==> config.mk <==
export PLATFORM = asap7
export DESIGN_NAME = chess_clock_core
export DESIGN_NICKNAME = d
export VERILOG_FILES = /design/src/rtl/chess_clock_core.sv
export SDC_FILE = /design/constraint.sdc
export NUM_CORES = 1
export LEC_CHECK = 0
export BUFFER_PORTS_ARGS = -buffer_cell BUFx2_ASAP7_75t_R
export CELL_PAD_IN_SITES_DETAIL_PLACEMENT = 1
export CELL_PAD_IN_SITES_GLOBAL_PLACEMENT = 1
export CORE_MARGIN = 1.5
export CORE_UTILIZATION = 42
export CORNER = TC
export CTS_BUF_LIST = BUFx4_ASAP7_75t_R BUFx8_ASAP7_75t_R
export DETAILED_ROUTE_END_ITERATION = 7
export MAX_ROUTING_LAYER = M5
export PLACE_DENSITY = 0.82
export REMOVE_ABC_BUFFERS = 1
export SLEW_MARGIN = 20
export SYNTH_ARGS = -nofsm -noshare
export SYNTH_HDL_FRONTEND = slang
export SYNTH_SLANG_ARGS = --single-unit
==> constraint.sdc <==
# times in ps, capacitances in fF
create_clock -name clk -period 528 [get_ports clk]
set_input_delay 52.8 -clock clk [delete_from_list [all_inputs] [get_ports clk]]
set_output_delay 52.8 -clock clk [all_outputs]
set_load 5 [all_outputs]
==> src/rtl/chess_clock_core.sv <==
// Chess clock core: per-player min:sec countdown with Fischer increment, turn rotation
// and expiry flags. All outputs come straight from registers.
module chess_clock_core #(
   parameter int NUM_PLAYERS = 2,
   parameter int MIN_W       = 6,
   parameter int SEC_W       = 6,
   parameter int MAX_MIN     = 59,
   parameter int PW          = 1
) (
   input  logic                               clk,
   input  logic                               rst,
   input  logic                               tick_1hz,
   input  logic                               set_time,
   input  logic [MIN_W-1:0]                   time_in,
   input  logic [SEC_W-1:0]                   inc_in,
   input  logic                               start,
   input  logic                               pause,
   input  logic                               turn_end,
   output logic [NUM_PLAYERS*(MIN_W+SEC_W)-1:0] data_out,
   output logic [PW-1:0]                      active_player,
   output logic [NUM_PLAYERS-1:0]             flag,
   output logic                               running,
   output logic                               done
);

   localparam int SLOT_W = MIN_W + SEC_W;
   localparam logic [MIN_W-1:0] MAX_MIN_V = MIN_W'(MAX_MIN);
   localparam logic [MIN_W:0]   MAX_MIN_X = (MIN_W+1)'(MAX_MIN);
   localparam logic [SEC_W-1:0] SEC_MAX   = SEC_W'(59);
   localparam logic [SEC_W:0]   SIXTY     = (SEC_W+1)'(60);

   typedef enum logic [1:0] {IDLE, RUN, PAUSED, FLAGGED} state_t;

   state_t                 state_reg, state_next;
   logic [MIN_W-1:0]       min_reg [NUM_PLAYERS];
   logic [SEC_W-1:0]       sec_reg [NUM_PLAYERS];
   logic [PW-1:0]          active_reg;
   logic [NUM_PLAYERS-1:0] flag_reg;
   logic                   done_reg;

   logic             run_ev, do_tick, do_turn, expire, turn_ok, upd_active;
   logic [MIN_W-1:0] act_min, dec_min, base_min, inc_min, new_min, load_min;
   logic [SEC_W-1:0] act_sec, dec_sec, base_sec, inc_sec, new_sec, inc_val;
   logic [SEC_W:0]   sec_sum;
   logic [MIN_W:0]   min_sum;
   logic             carry;

   // Counting events only happen in RUN and only when no higher-priority pulse is present.
   assign run_ev     = (state_reg == RUN) && !set_time && !pause;
   assign do_tick    = run_ev && tick_1hz;
   assign do_turn    = run_ev && turn_end;
   assign upd_active = do_tick || do_turn;

   assign act_min  = min_reg[active_reg];
   assign act_sec  = sec_reg[active_reg];
   assign load_min = (time_in > MAX_MIN_V) ? MAX_MIN_V : time_in;
   assign inc_val  = (inc_in > SEC_MAX) ? SEC_MAX : inc_in;

   // Decrement of the active player; 0:00 stays 0:00.
   always_comb begin
      dec_min = act_min;
      dec_sec = act_sec;
      if (act_sec != '0) begin
         dec_sec = act_sec - SEC_W'(1);
      end else if (act_min != '0) begin
         dec_min = act_min - MIN_W'(1);
         dec_sec = SEC_MAX;
      end
   end

   assign base_min = do_tick ? dec_min : act_min;
   assign base_sec = do_tick ? dec_sec : act_sec;
   // Reaching (or already sitting at) 0:00 on a tick flags the player.
   assign expire   = do_tick && (dec_min == '0) && (dec_sec == '0);
   assign turn_ok  = do_turn && !expire;

   // Fischer increment applied on top of the (possibly decremented) time.
   always_comb begin
      sec_sum = {1'b0, base_sec} + {1'b0, inc_val};
      carry   = (sec_sum >= SIXTY);
      inc_sec = carry ? SEC_W'(sec_sum - SIXTY) : SEC_W'(sec_sum);
      min_sum = {1'b0, base_min} + {{MIN_W{1'b0}}, carry};
      inc_min = MIN_W'(min_sum);
      if (min_sum > MAX_MIN_X) begin
         inc_min = MAX_MIN_V;
         inc_sec = SEC_MAX;
      end
   end

   assign new_min = turn_ok ? inc_min : base_min;
   assign new_sec = turn_ok ? inc_sec : base_sec;

   always_ff @(posedge clk) begin
      if (rst) begin
         for (int p = 0; p < NUM_PLAYERS; p++) begin
            min_reg[p] <= '0;
            sec_reg[p] <= '0;
         end
         flag_reg   <= '0;
         active_reg <= '0;
         done_reg   <= 1'b0;
      end else begin
         done_reg <= set_time;
         if (set_time) begin
            for (int p = 0; p < NUM_PLAYERS; p++) begin
               min_reg[p] <= load_min;
               sec_reg[p] <= '0;
            end
            flag_reg   <= '0;
            active_reg <= '0;
         end else begin
            if (upd_active) begin
               min_reg[active_reg] <= new_min;
               sec_reg[active_reg] <= new_sec;
            end
            if (expire) begin
               flag_reg[active_reg] <= 1'b1;
            end
            if (turn_ok) begin
               active_reg <= (active_reg == PW'(NUM_PLAYERS - 1)) ? '0 : active_reg + PW'(1);
            end
         end
      end
   end

   always_ff @(posedge clk) begin
      if (rst) begin
         state_reg <= IDLE;
      end else begin
         state_reg <= state_next;
      end
   end

   always_comb begin
      state_next = state_reg;
      if (set_time) begin
         state_next = IDLE;
      end else if (pause) begin
         if (state_reg == RUN) begin
            state_next = PAUSED;
         end
      end else if (start && (state_reg == IDLE || state_reg == PAUSED)) begin
         state_next = RUN;
      end else if (expire) begin
         state_next = FLAGGED;
      end
   end

   always_comb begin
      running = (state_reg == RUN);
   end

   genvar gi;
   generate
      for (gi = 0; gi < NUM_PLAYERS; gi++) begin : g_slot
         assign data_out[(NUM_PLAYERS-gi)*SLOT_W-1 -: SLOT_W] = {min_reg[gi], sec_reg[gi]};
      end
   endgenerate

   assign active_player = active_reg;
   assign flag          = flag_reg;
   assign done          = done_reg;

endmodule

==> run metrics, run 1 <==
run status=complete, but fails checks; failing checks=negative setup slack; critical path fanouts, max=7; final antenna diode count=0; wire length on M3=814 µm; count of pins over their slew limit=0; reported leakage power=66.3 nW; maximum number of pins on one net before global-route repair=23; clock tree from TritonCTS=done; remaining global-route overflow=0; instance count after placement with tap cells included=610; final sum of negative setup slack=-456 ps; net count reported at finish=565; setup repair after global routing missed its margin=true; Area growth, synth to finish=23.9%; combined area of the multi-input logic cells=35.5 µm²; Row Count=39; number of cells in the finished layout apart from fillers=624; post-synthesis cell area=48.8 µm²; most common cell after layout, fill and taps aside=BUFx3_ASAP7_75t_R; post-synthesis register bit count=31; maximum vdd ir drop=1.27 mV; core footprint=113 µm²; CTS Root Cell=BUFx4_ASAP7_75t_R; chip width=13.8 µm; sequential cell area fraction in the yosys report=18.5%; Synth Warn #=1; Reg clk slew, reported paths=22 ps; detail-routed via count per cell=7.60; number of I/O port buffers=47; Most used DFF post-synth=DFFHQNx1_ASAP7_75t_R; TritonRoute pass-1 iters=4; wire length of the first global-routing pass=2.36 mm; headroom to the max-slew limit=58.3%; synthesized instance count=433; Die Ht=13.8 µm; fraction of layout cells with a size suffix above 1=47.8%; basic-gate share of the synthesized area counting and, or, nand and nor cells=31.9%; HPWL after detailed placement=1.22 mm; Skew-Pair Late Insertion Delay=56 ps; minimum clock period after layout=559 ps; data arrival time of the critical path=611 ps; maximum achievable frequency=1790 MHz; number of global-route vias before repair=4657; WL/cell=2.45 µm; total CTS buffers=5; share of the core filled with cells in the final layout=53.5%; combinational family with the most area after synthesis=compound AO/OA/AOI/OAI gates; startpoint class of the critical path=register; ports placed on the boundary=48; adder-cell share of the synthesized area=0.687%; First DRT Iteration DRCs=90; clk sinks=31; type of the most critical hold path=input pin to register; total wire length after detailed routing=1.53 mm; max-cap check violation count=0; remaining design rule violation count=0; power consumption=183 µW; total power per unit cell area=3020 mW/mm²; effective utilization at floorplan=43.2%; async set-reset flop share out of synthesis=0%; maximum clock path buffer count=2; required time worst endpoint=580 ps; xor and xnor fraction of the mapped netlist area=1.64%; fin worst setup slack=-31.4 ps; sequential cell area=9.04 µm²; average footprint of a synthesized cell=0.113 µm²; number of setup violations in the final report=24; pin slew with the least headroom to its limit=133 ps; Final Hold Fails=0; wire length the detailed router placed on M2=542 µm; distinct cell type count of the synthesized netlist=44; deepest level of the CTS H-tree=2; commonest cells after routing, fill and taps aside=BUFx3_ASAP7_75t_R, INVx1_ASAP7_75t_R, BUFx2_ASAP7_75t_R; compound-gate portion of the synthesized area=38.0%; M4 layer wire length in the routed design=128 µm; final worst path period share=106%; Total Die Area=190 µm²; type of destination of the critical path=register; total global routing track utilization=12.4%; GP Congestion=0.684; via count=4745; type of the worst setup path=register to register; count of nets left with antenna violations after detail routing=0; number of filler instances in the final layout=889; setup skew after layout=3.83 ps
per-stage QoR:
| stage | hold WS (ps) | area (µm²) | setup slack, ps |
|---|---|---|---|
| after floorplan | 64.1 | 46.6 | -106 |
| after global placement | 74.0 | 58.9 | -13.6 |
| after detailed placement | 75.4 | 58.9 | -23.1 |
| after CTS | 31.9 | 60.4 | -20.1 |
| after global routing | 32.9 | 60.5 | -41.9 |
| final | 33.4 | 60.5 | -31.4 |
cell families after synthesis:
| family | count (synthesis) |
|---|---|
| buf+inv | 74 |
| flops | 31 |
| compound gates | 157 |
| fa+ha+maj | 2 |
| xor+xnor | 5 |
| simple gates | 164 |
worst max-delay path, stage by stage (launching register included):
cell and delay, ps:
DFFHQNx1_ASAP7_75t_R 68, BUFx3_ASAP7_75t_R 32, AND3x2_ASAP7_75t_R 33, AOI21x1_ASAP7_75t_R 13, OR3x1_ASAP7_75t_R 37, AO211x2_ASAP7_75t_R 28
AND2x4_ASAP7_75t_R 21, NAND2x2_ASAP7_75t_R 15, FAx1_ASAP7_75t_R 25, OA31x2_ASAP7_75t_R 39, OR3x1_ASAP7_75t_R 32, AO22x2_ASAP7_75t_R 29
OA211x2_ASAP7_75t_R 39, OA211x2_ASAP7_75t_R 45, AO32x1_ASAP7_75t_R 42, AO21x1_ASAP7_75t_R 28, OA21x2_ASAP7_75t_R 25
area by class of cell:
type	count	share of cell area (%)
Multi-Input combinational cell	328	58.7
Timing Repair Buffer	127	17.5
Sequential cell	31	14.9
Inverter	52	3.88
Tap cell	78	3.76
Clock buffer	6	1.01
Clock inverter	2	0.241
power by group:
part | switching [mW] | total, mW | internal [mW]
registers | 0.00130 | 0.0727 | 0.0714
logic | 0.0329 | 0.0629 | 0.0300
clock network | 0.0254 | 0.0472 | 0.0218
total | 0.0596 | 0.183 | 0.123
synthesized netlist by cell type (all sizes together), types with 2 or more instances:
| library cell | instances | area, µm² |
|---|---|---|
| INV | 52 | 2.33 |
| AO21 | 43 | 3.79 |
| AND2 | 40 | 3.50 |
| DFFHQN | 31 | 9.04 |
| OA21 | 27 | 2.76 |
| AND3 | 26 | 2.29 |
| BUF | 22 | 2.22 |
| AOI21 | 19 | 2.22 |
| OR3 | 18 | 1.57 |
| NAND2 | 17 | 1.49 |
| OA211 | 16 | 1.87 |
| OR2 | 13 | 1.14 |
| NOR2 | 12 | 1.05 |
| AND4 | 11 | 1.12 |
| AO221 | 11 | 1.60 |
| OAI21 | 11 | 1.28 |
| AO32 | 10 | 1.17 |
| OR4 | 10 | 1.02 |
| AND5 | 7 | 0.991 |
| OA31 | 5 | 1.09 |
| OR5 | 5 | 0.583 |
| AO211 | 4 | 0.933 |
| XNOR2 | 4 | 0.642 |
| AOI221 | 3 | 0.612 |
| NAND3 | 3 | 0.481 |
| AOI211 | 2 | 0.350 |
| NOR3 | 2 | 0.321 |
worst paths after layout:
kind                       from             to  slack, ps  cells after the start
setup / recovery       register  min_reg[0][3]        -31                     16
hold / removal              rst           done         33                      2
setup reg to reg       register  min_reg[0][3]        -31                     16
hold reg to reg   sec_reg[0][3]  sec_reg[0][3]         76                      2
layer usage:
metal	global-route usage, %	vias to the layer above	share of wire, %
M1	-	1816	-
M2	19.6	2577	35
M3	21.8	307	53
M4	1.58	45	8.4
M5	2.55	0	2.9
M6	-	0	0
M7	-	-	0
timing repair:
action / in CTS / in global routing
endpoints found under the setup margin: 24 / 24
setup buffers: 3 / 1
endpoints found under the hold margin: 0 / 0
hold buffers: 0 / 0
cloned: 2 / 0
pin swaps: 12 / 6
resized for setup: 7 / 1
(Power assumes the default switching activity.)
==> run 2: changes to the inputs <==
CELL_PAD_IN_SITES_DETAIL_PLACEMENT = 0   (was 1)
==> run 2 against run 1 <==
Effect of this change: the flow still finishes with violations (negative setup slack); non-clock buffer count down 1; maximum frequency grew 1.8%; clock skew shrank 0.16 ps; first-iteration DRC count rose by 18%; cell count down 0.16%; clock-buffer cell count increased by 1; wire length decreased by 12%; via count down 0.86%; combinational power fell by 1%; largest power group unchanged.
==> run metrics, run 2 (synthesized netlist as in run 1, its figures left out) <==
Area growth, synth to finish=24.6%; post-placement cell area=58.9 µm² (unchanged); headroom to the max-slew limit=59.4% (+1.1 points); clk sinks=31 (unchanged); data arrival time of the critical path=601 ps (-10 ps); CP max-delay cell=DFFHQNx1_ASAP7_75t_R; TritonRoute pass-1 iters=4 (unchanged); max-cap check violation count=0 (unchanged); wire length on M3=683 µm (-16%); total wire length after detailed routing=1.35 mm (-12%); reported leakage power=66.8 nW (+0.69%); CP cell instances=BUFx6f > AND3x4 > AO21x1 > BUFx3 > AND3x1 > OA21x2 > AO21x2 > FAx1 > OA31x2 > BUFx6f > OAI21x1 > AO22x2 > OA211x2 > OA211x2 > AO32x1 > AO21x1 > OA21x2; worst reg2reg path depth=17 (+1); number of filler instances in the final layout=632 (-29%); count of nets left with antenna violations after detail routing=0 (unchanged); setup repair after global routing missed its margin=true; final worst path period share=104% (-1.8 points); HPWL after detailed placement=1.10 mm (-9.5%); Skew-Pair Late Insertion Delay=55 ps (about the same); number of global-route vias before repair=4343 (-6.7%); chip width=13.8 µm (unchanged); R2R Path End=min_reg[0][3]; count of pins over their slew limit=0 (unchanged); worst setup slack before clock tree synthesis=-21.9 ps (+1.29 ps); maximum number of pins on one net before global-route repair=23 (unchanged); run status=complete, but fails checks; type of the worst setup path=register to register; remaining design rule violation count=0 (unchanged); wire length the detailed router placed on M2=497 µm (-8.3%); number of I/O port buffers=47 (unchanged); final antenna diode count=0 (unchanged); ports placed on the boundary=48 (unchanged); Register-to-Register Setup Slack=-22 ps (+10 ps); total power per unit cell area=3010 mW/mm² (-0.38%); count of cells along the worst hold path=2 (unchanged); clock tree from TritonCTS=done; GP Congestion=0.684 (unchanged); failing checks=negative setup slack; most common cell after layout, fill and taps aside=BUFx3_ASAP7_75t_R; net count reported at finish=564 (-0.18%); maximum clock path buffer count=2 (unchanged); worst hold path startpoint=rst; Slowest Stage Delay on Critical Path=65 ps (-3 ps); startpoint class of the critical path=register; required time worst endpoint=579 ps (about the same); WL/cell=2.17 µm (-11%); type of destination of the critical path=register; Worst Hold End=done; CTS Root Cell=BUFx4_ASAP7_75t_R; minimum clock period after layout=550 ps (-9.70 ps); share of the core filled with cells in the final layout=53.8% (+0.30 points); maximum vdd ir drop=1.28 mV (+0.99%); commonest cells after routing, fill and taps aside=BUFx3_ASAP7_75t_R, INVx1_ASAP7_75t_R, BUFx2_ASAP7_75t_R; type of the most critical hold path=input pin to register; final sum of negative setup slack=-247 ps (+208 ps); fin worst setup slack=-21.7 ps (+9.70 ps); setup skew after layout=3.67 ps (-0.160 ps); M4 layer wire length in the routed design=130 µm (+1.6%); Total Die Area=190 µm² (unchanged); remaining global-route overflow=0 (unchanged); Row Count=39 (unchanged); effective utilization at floorplan=43.2% (unchanged); core footprint=113 µm² (unchanged); via count=4704 (-0.86%); maximum achievable frequency=1820 MHz (+1.8%); wire length of the first global-routing pass=2.13 mm (-9.6%); First DRT Iteration DRCs=106 (+18%); Reg clk slew, reported paths=21 ps (about the same); Die Ht=13.8 µm (unchanged); deepest level of the CTS H-tree=2 (unchanged); detail-routed via count per cell=7.55 (-0.70%); fraction of layout cells with a size suffix above 1=48.1% (+0.27 points); Layout Cell Area excl Fill=60.9 µm² (+0.55%); pin slew with the least headroom to its limit=130 ps (-3.51 ps); number of setup violations in the final report=22 (-8.3%); critical path fanouts, max=7 (unchanged); Final Hold Fails=0 (unchanged); total global routing track utilization=11.0% (-1.4 points); total CTS buffers=5 (unchanged)
-- run 2: changes by cell type in the layout (fill, tap and decap cells not counted) --
cell / before / now
INVx5_ASAP7_75t_R: 1 / 0
BUFx3_ASAP7_75t_R: 76 / 75
AND3x4_ASAP7_75t_R: 1 / 4
BUFx4_ASAP7_75t_R: 6 / 7
AND2x4_ASAP7_75t_R: 1 / 2
AND2x2_ASAP7_75t_R: 39 / 38
INVx6_ASAP7_75t_R: 0 / 1
AND3x1_ASAP7_75t_R: 23 / 21
AND3x2_ASAP7_75t_R: 2 / 1
INVx4_ASAP7_75t_R: 1 / 0
-- run 2: power breakdown --
group | internal [mW] | switching, mW
clock | 0.0242 | 0.0240
sequential | 0.0715 | 0.00128
combinational | 0.0302 | 0.0320
-- run 2: what timing repair did --
action	4_1_cts	5_1_grt
setup endpoints to repair	24	24
hold buffers	0	0
pin swaps	17	1
cloned	2	0
setup buffers	2	1
gates resized for setup	12	1
-- run 2: stage by stage --
stage / hold slack [ps] / std cells / total power [mW]
2_1_floorplan: 64.1 / 411 / 0.117
3_3_place_gp: 74.0 / 610 / 0.136
3_5_place_dp: 73.2 / 610 / 0.136
4_1_cts: 32.5 / 622 / 0.183
5_1_grt: 34.2 / 623 / 0.188
6_report: 33.2 / 623 / 0.183
-- run 2: final cells by class --
type                            count  area, µm²  area share (%)
Multi-Input combinational cell    328       35.9            59.0
Sequential cell                    31       9.04            14.9
Clock buffer                        7      0.714            1.17
Timing Repair Buffer              126       10.5            17.2
Inverter                           52       2.36            3.88
Clock inverter                      1     0.0583          0.0958
Tap cell                           78       2.27            3.74
-- run 2: routing by layer --
layer	share of wire [%]	track usage (%)
M7	0	-
M6	0	-
M5	3.0	2.42
M2	37	18.1
M4	9.6	2.28
M3	51	17.9
-- run 2: worst max path at each step --
stage / slack (ps) / cells after the start / endpoint / start
after floorplan: -106 / 15 / sec_reg[1][3] / register
after global placement: -14 / 16 / min_reg[1][3] / register
after detailed placement: -22 / 16 / sec_reg[0][3] / register
after CTS: -19 / 16 / min_reg[0][3] / register
after global routing: -36 / 16 / min_reg[0][3] / register
final: -22 / 17 / min_reg[0][3] / register
-- run 2: worst max-delay path, delay by kind of cell (launching register included) --
family                     cells  cell delay [ps]
adders and majority gates      1               27
DFF                            1               65
buffers and inverters          3               69
AOI/OAI and AO/OA             11              336
and+or+nand+nor                2               45
==> run 3: changes to the inputs <==
CORE_ASPECT_RATIO = 0.7   (was default)
==> run 3 against run 2 <==
Effect of this change: the flow still finishes with violations (negative setup slack); first-iteration DRC count increased by 51%; sequential share of layout area increased by 0.13 points; cell count decreased by 2.1%; die area increased by 0.54%; clock-buffer cell count decreased by 2; clock skew decreased by 0.058 ps; flip-flop and latch count unchanged; sequential power about the same; critical path depth decreased by 1; final area decreased by 0.86%; wire length increased by 3.6%; clock power decreased by 2%; largest power group unchanged; highest routed layer unchanged.
==> run metrics, run 3 (synthesized netlist as in run 1, its figures left out) <==
run status=complete, but fails checks; failing checks=negative setup slack; pin slew with the least headroom to its limit=127 ps (-2.95 ps); fraction of layout cells with a size suffix above 1=48.0% (-0.088 points); TritonRoute pass-1 iters=4 (unchanged); combined area of the multi-input logic cells=35.7 µm² (-0.65%); clk sinks=31 (unchanged); core footprint=111 µm² (-1.9%); startpoint class of the critical path=register; number of global-route vias before repair=4216 (-2.9%); data arrival time of the critical path=610 ps (+9 ps); type of destination of the critical path=register; final worst path period share=106% (+1.5 points); HPWL after detailed placement=1.13 mm (+2.3%); maximum clock path buffer count=2 (unchanged); Power Internal=121 µW (-4.1%); clock tree from TritonCTS=done; worst hold path startpoint=rst; First DRT Iteration DRCs=160 (+51%); critical path fanouts, max=5 (-2); minimum clock period after layout=558 ps (+8.15 ps); setup repair after global routing missed its margin=true; remaining design rule violation count=0 (unchanged); post-placement cell area=58.1 µm² (-1.3%); worst hold slack across all endpoints=33.7 ps (+0.491 ps); number of setup violations in the final report=24 (+9.1%); number of filler instances in the final layout=624 (-1.3%); total wire length after detailed routing=1.40 mm (+3.6%); ports placed on the boundary=48 (unchanged); fin worst setup slack=-29.8 ps (-8.15 ps); count of cells along the worst hold path=2 (unchanged); Worst Hold End=done; Reg clk slew, reported paths=22 ps (about the same); number of I/O port buffers=47 (unchanged); WL/cell=2.30 µm (+5.8%); type of the most critical hold path=input pin to register; Post-CTS Hold Buffers=0 (unchanged); total CTS buffers=5 (unchanged); Area growth, synth to finish=23.6%; required time worst endpoint=580 ps (about the same); effective utilization at floorplan=44.0% (+0.82 points); Psw=61.5 µW (+7.5%); setup skew after layout=3.62 ps (-0.0578 ps); fraction of power consumed by the clock network=25.8% (-0.5 points); type of the worst setup path=register to register; detail-routed via count per cell=7.80 (+3.4%); most common cell after layout, fill and taps aside=BUFx3_ASAP7_75t_R; Layout Cell Area excl Fill=60.3 µm² (-0.86%); worst reg2reg path depth=16 (-1); remaining global-route overflow=0 (unchanged); deepest level of the CTS H-tree=2 (unchanged); power consumption=182 µW (-0.50%); via count=4761 (+1.2%); final antenna diode count=0 (unchanged); headroom to the max-slew limit=60.3% (+0.92 points); maximum number of pins on one net before global-route repair=23 (unchanged); commonest cells after routing, fill and taps aside=BUFx3_ASAP7_75t_R, INVx1_ASAP7_75t_R, BUFx2_ASAP7_75t_R; net count reported at finish=565 (+0.18%); count of nets left with antenna violations after detail routing=0 (unchanged); R2R Path End=sec_reg[1][3]; max-cap check violation count=0 (unchanged); portion of total power attributed to sequential cells=40.0% (+0.3 points); Total Die Area=191 µm² (+0.54%); Skew-Pair Late Insertion Delay=56 ps (about the same); Die Ht=12.0 µm (-13%); count of pins over their slew limit=0 (unchanged); share of the core filled with cells in the final layout=54.3% (+0.55 points); total power per unit cell area=3020 mW/mm² (+0.37%); Final Hold Fails=0 (unchanged); worst setup slack before clock tree synthesis=-26.1 ps (-4.25 ps); CTS Root Cell=BUFx4_ASAP7_75t_R; switching part of the total=33.7% (+2.5 points); Row Count=32 (-18%); total global routing track utilization=11.2% (+0.21 points); reported leakage power=66.8 nW (about the same); sequential cell area=9.04 µm² (unchanged); Register-to-Register Setup Slack=-30 ps (-8 ps); maximum vdd ir drop=1.14 mV (-11%); maximum achievable frequency=1790 MHz (-1.5%); chip width=15.9 µm (+15%); wire length of the first global-routing pass=2.12 mm (-0.66%); GP Congestion=0.666 (-2.6%); relative contribution of combinational cells to total power=34.2% (+0.2 points)
-- run 3: cell types whose count changed in the layout (fill, tap and decap cells not counted), sizes merged --
cell and change:
BUF -1, INV +2
-- run 3: layout make-up --
cell class / instances / share of cell area, %
Multi-Input combinational cell: 328 / 59.1
Timing Repair Buffer: 127 / 17.7
Sequential cell: 31 / 15.0
Inverter: 52 / 3.89
Tap cell: 64 / 3.09
Clock buffer: 5 / 0.846
Clock inverter: 3 / 0.387
-- run 3: per-stage QoR --
step	TNS, ps	std cells
floorplan	-2303	411
global placement	-212	591
detailed placement	-440	591
CTS	-273	604
global route	-687	610
finish	-408	610
-- run 3: critical path: stages (launching register included) --
cell and delay [ps]:
DFFHQNx1_ASAP7_75t_R 69, BUFx6f_ASAP7_75t_R 30, AND2x2_ASAP7_75t_R 22, AO33x2_ASAP7_75t_R 42, AND3x2_ASAP7_75t_R 22, AO211x2_ASAP7_75t_R 26
AND2x4_ASAP7_75t_R 21, NAND2x2_ASAP7_75t_R 13, FAx1_ASAP7_75t_R 24, OA31x2_ASAP7_75t_R 40, OR3x1_ASAP7_75t_R 34, AO22x2_ASAP7_75t_R 29
OA211x2_ASAP7_75t_R 40, OA21x2_ASAP7_75t_R 29, AO21x2_ASAP7_75t_R 30, OR4x1_ASAP7_75t_R 46, AO32x1_ASAP7_75t_R 34
-- run 3: worst max-delay path by stage --
stage               slack (ps)  startpoint            end
CTS                        -21    register  min_reg[0][3]
detailed placement         -26    register  min_reg[1][3]
finish                     -30    register  sec_reg[1][3]
global placement           -16    register  sec_reg[1][3]
floorplan                 -106    register  sec_reg[1][3]
global route               -40    register  sec_reg[0][3]
-- run 3: repair_timing --
action	4_1_cts	5_1_grt
hold endpoints to repair	0	0
endpoints found under the setup margin	24	24
pin swaps	9	13
setup buffers	3	6
cloned	2	0
resized for setup	7	4
-- run 3: power by group through the flow --
stage	Clock, mW	Combinational (mW)	Sequential [mW]
global route	0.0502	0.0643	0.0729
CTS	0.0474	0.0605	0.0727
floorplan	0	0.0416	0.0758
detailed placement	0	0.0599	0.0755
finish	0.0471	0.0623	0.0728
global placement	0	0.0594	0.0756
-- run 3: routing by layer --
metal  wire length (µm)  vias to the layer above  track usage [%]
M7                    0                        -                -
M5                   29                        0             1.48
M3                  602                      396             15.0
M1                    -                     1816                -
M2                  570                     2511             22.4
M6                    0                        0                -
M4                  197                       38             3.17
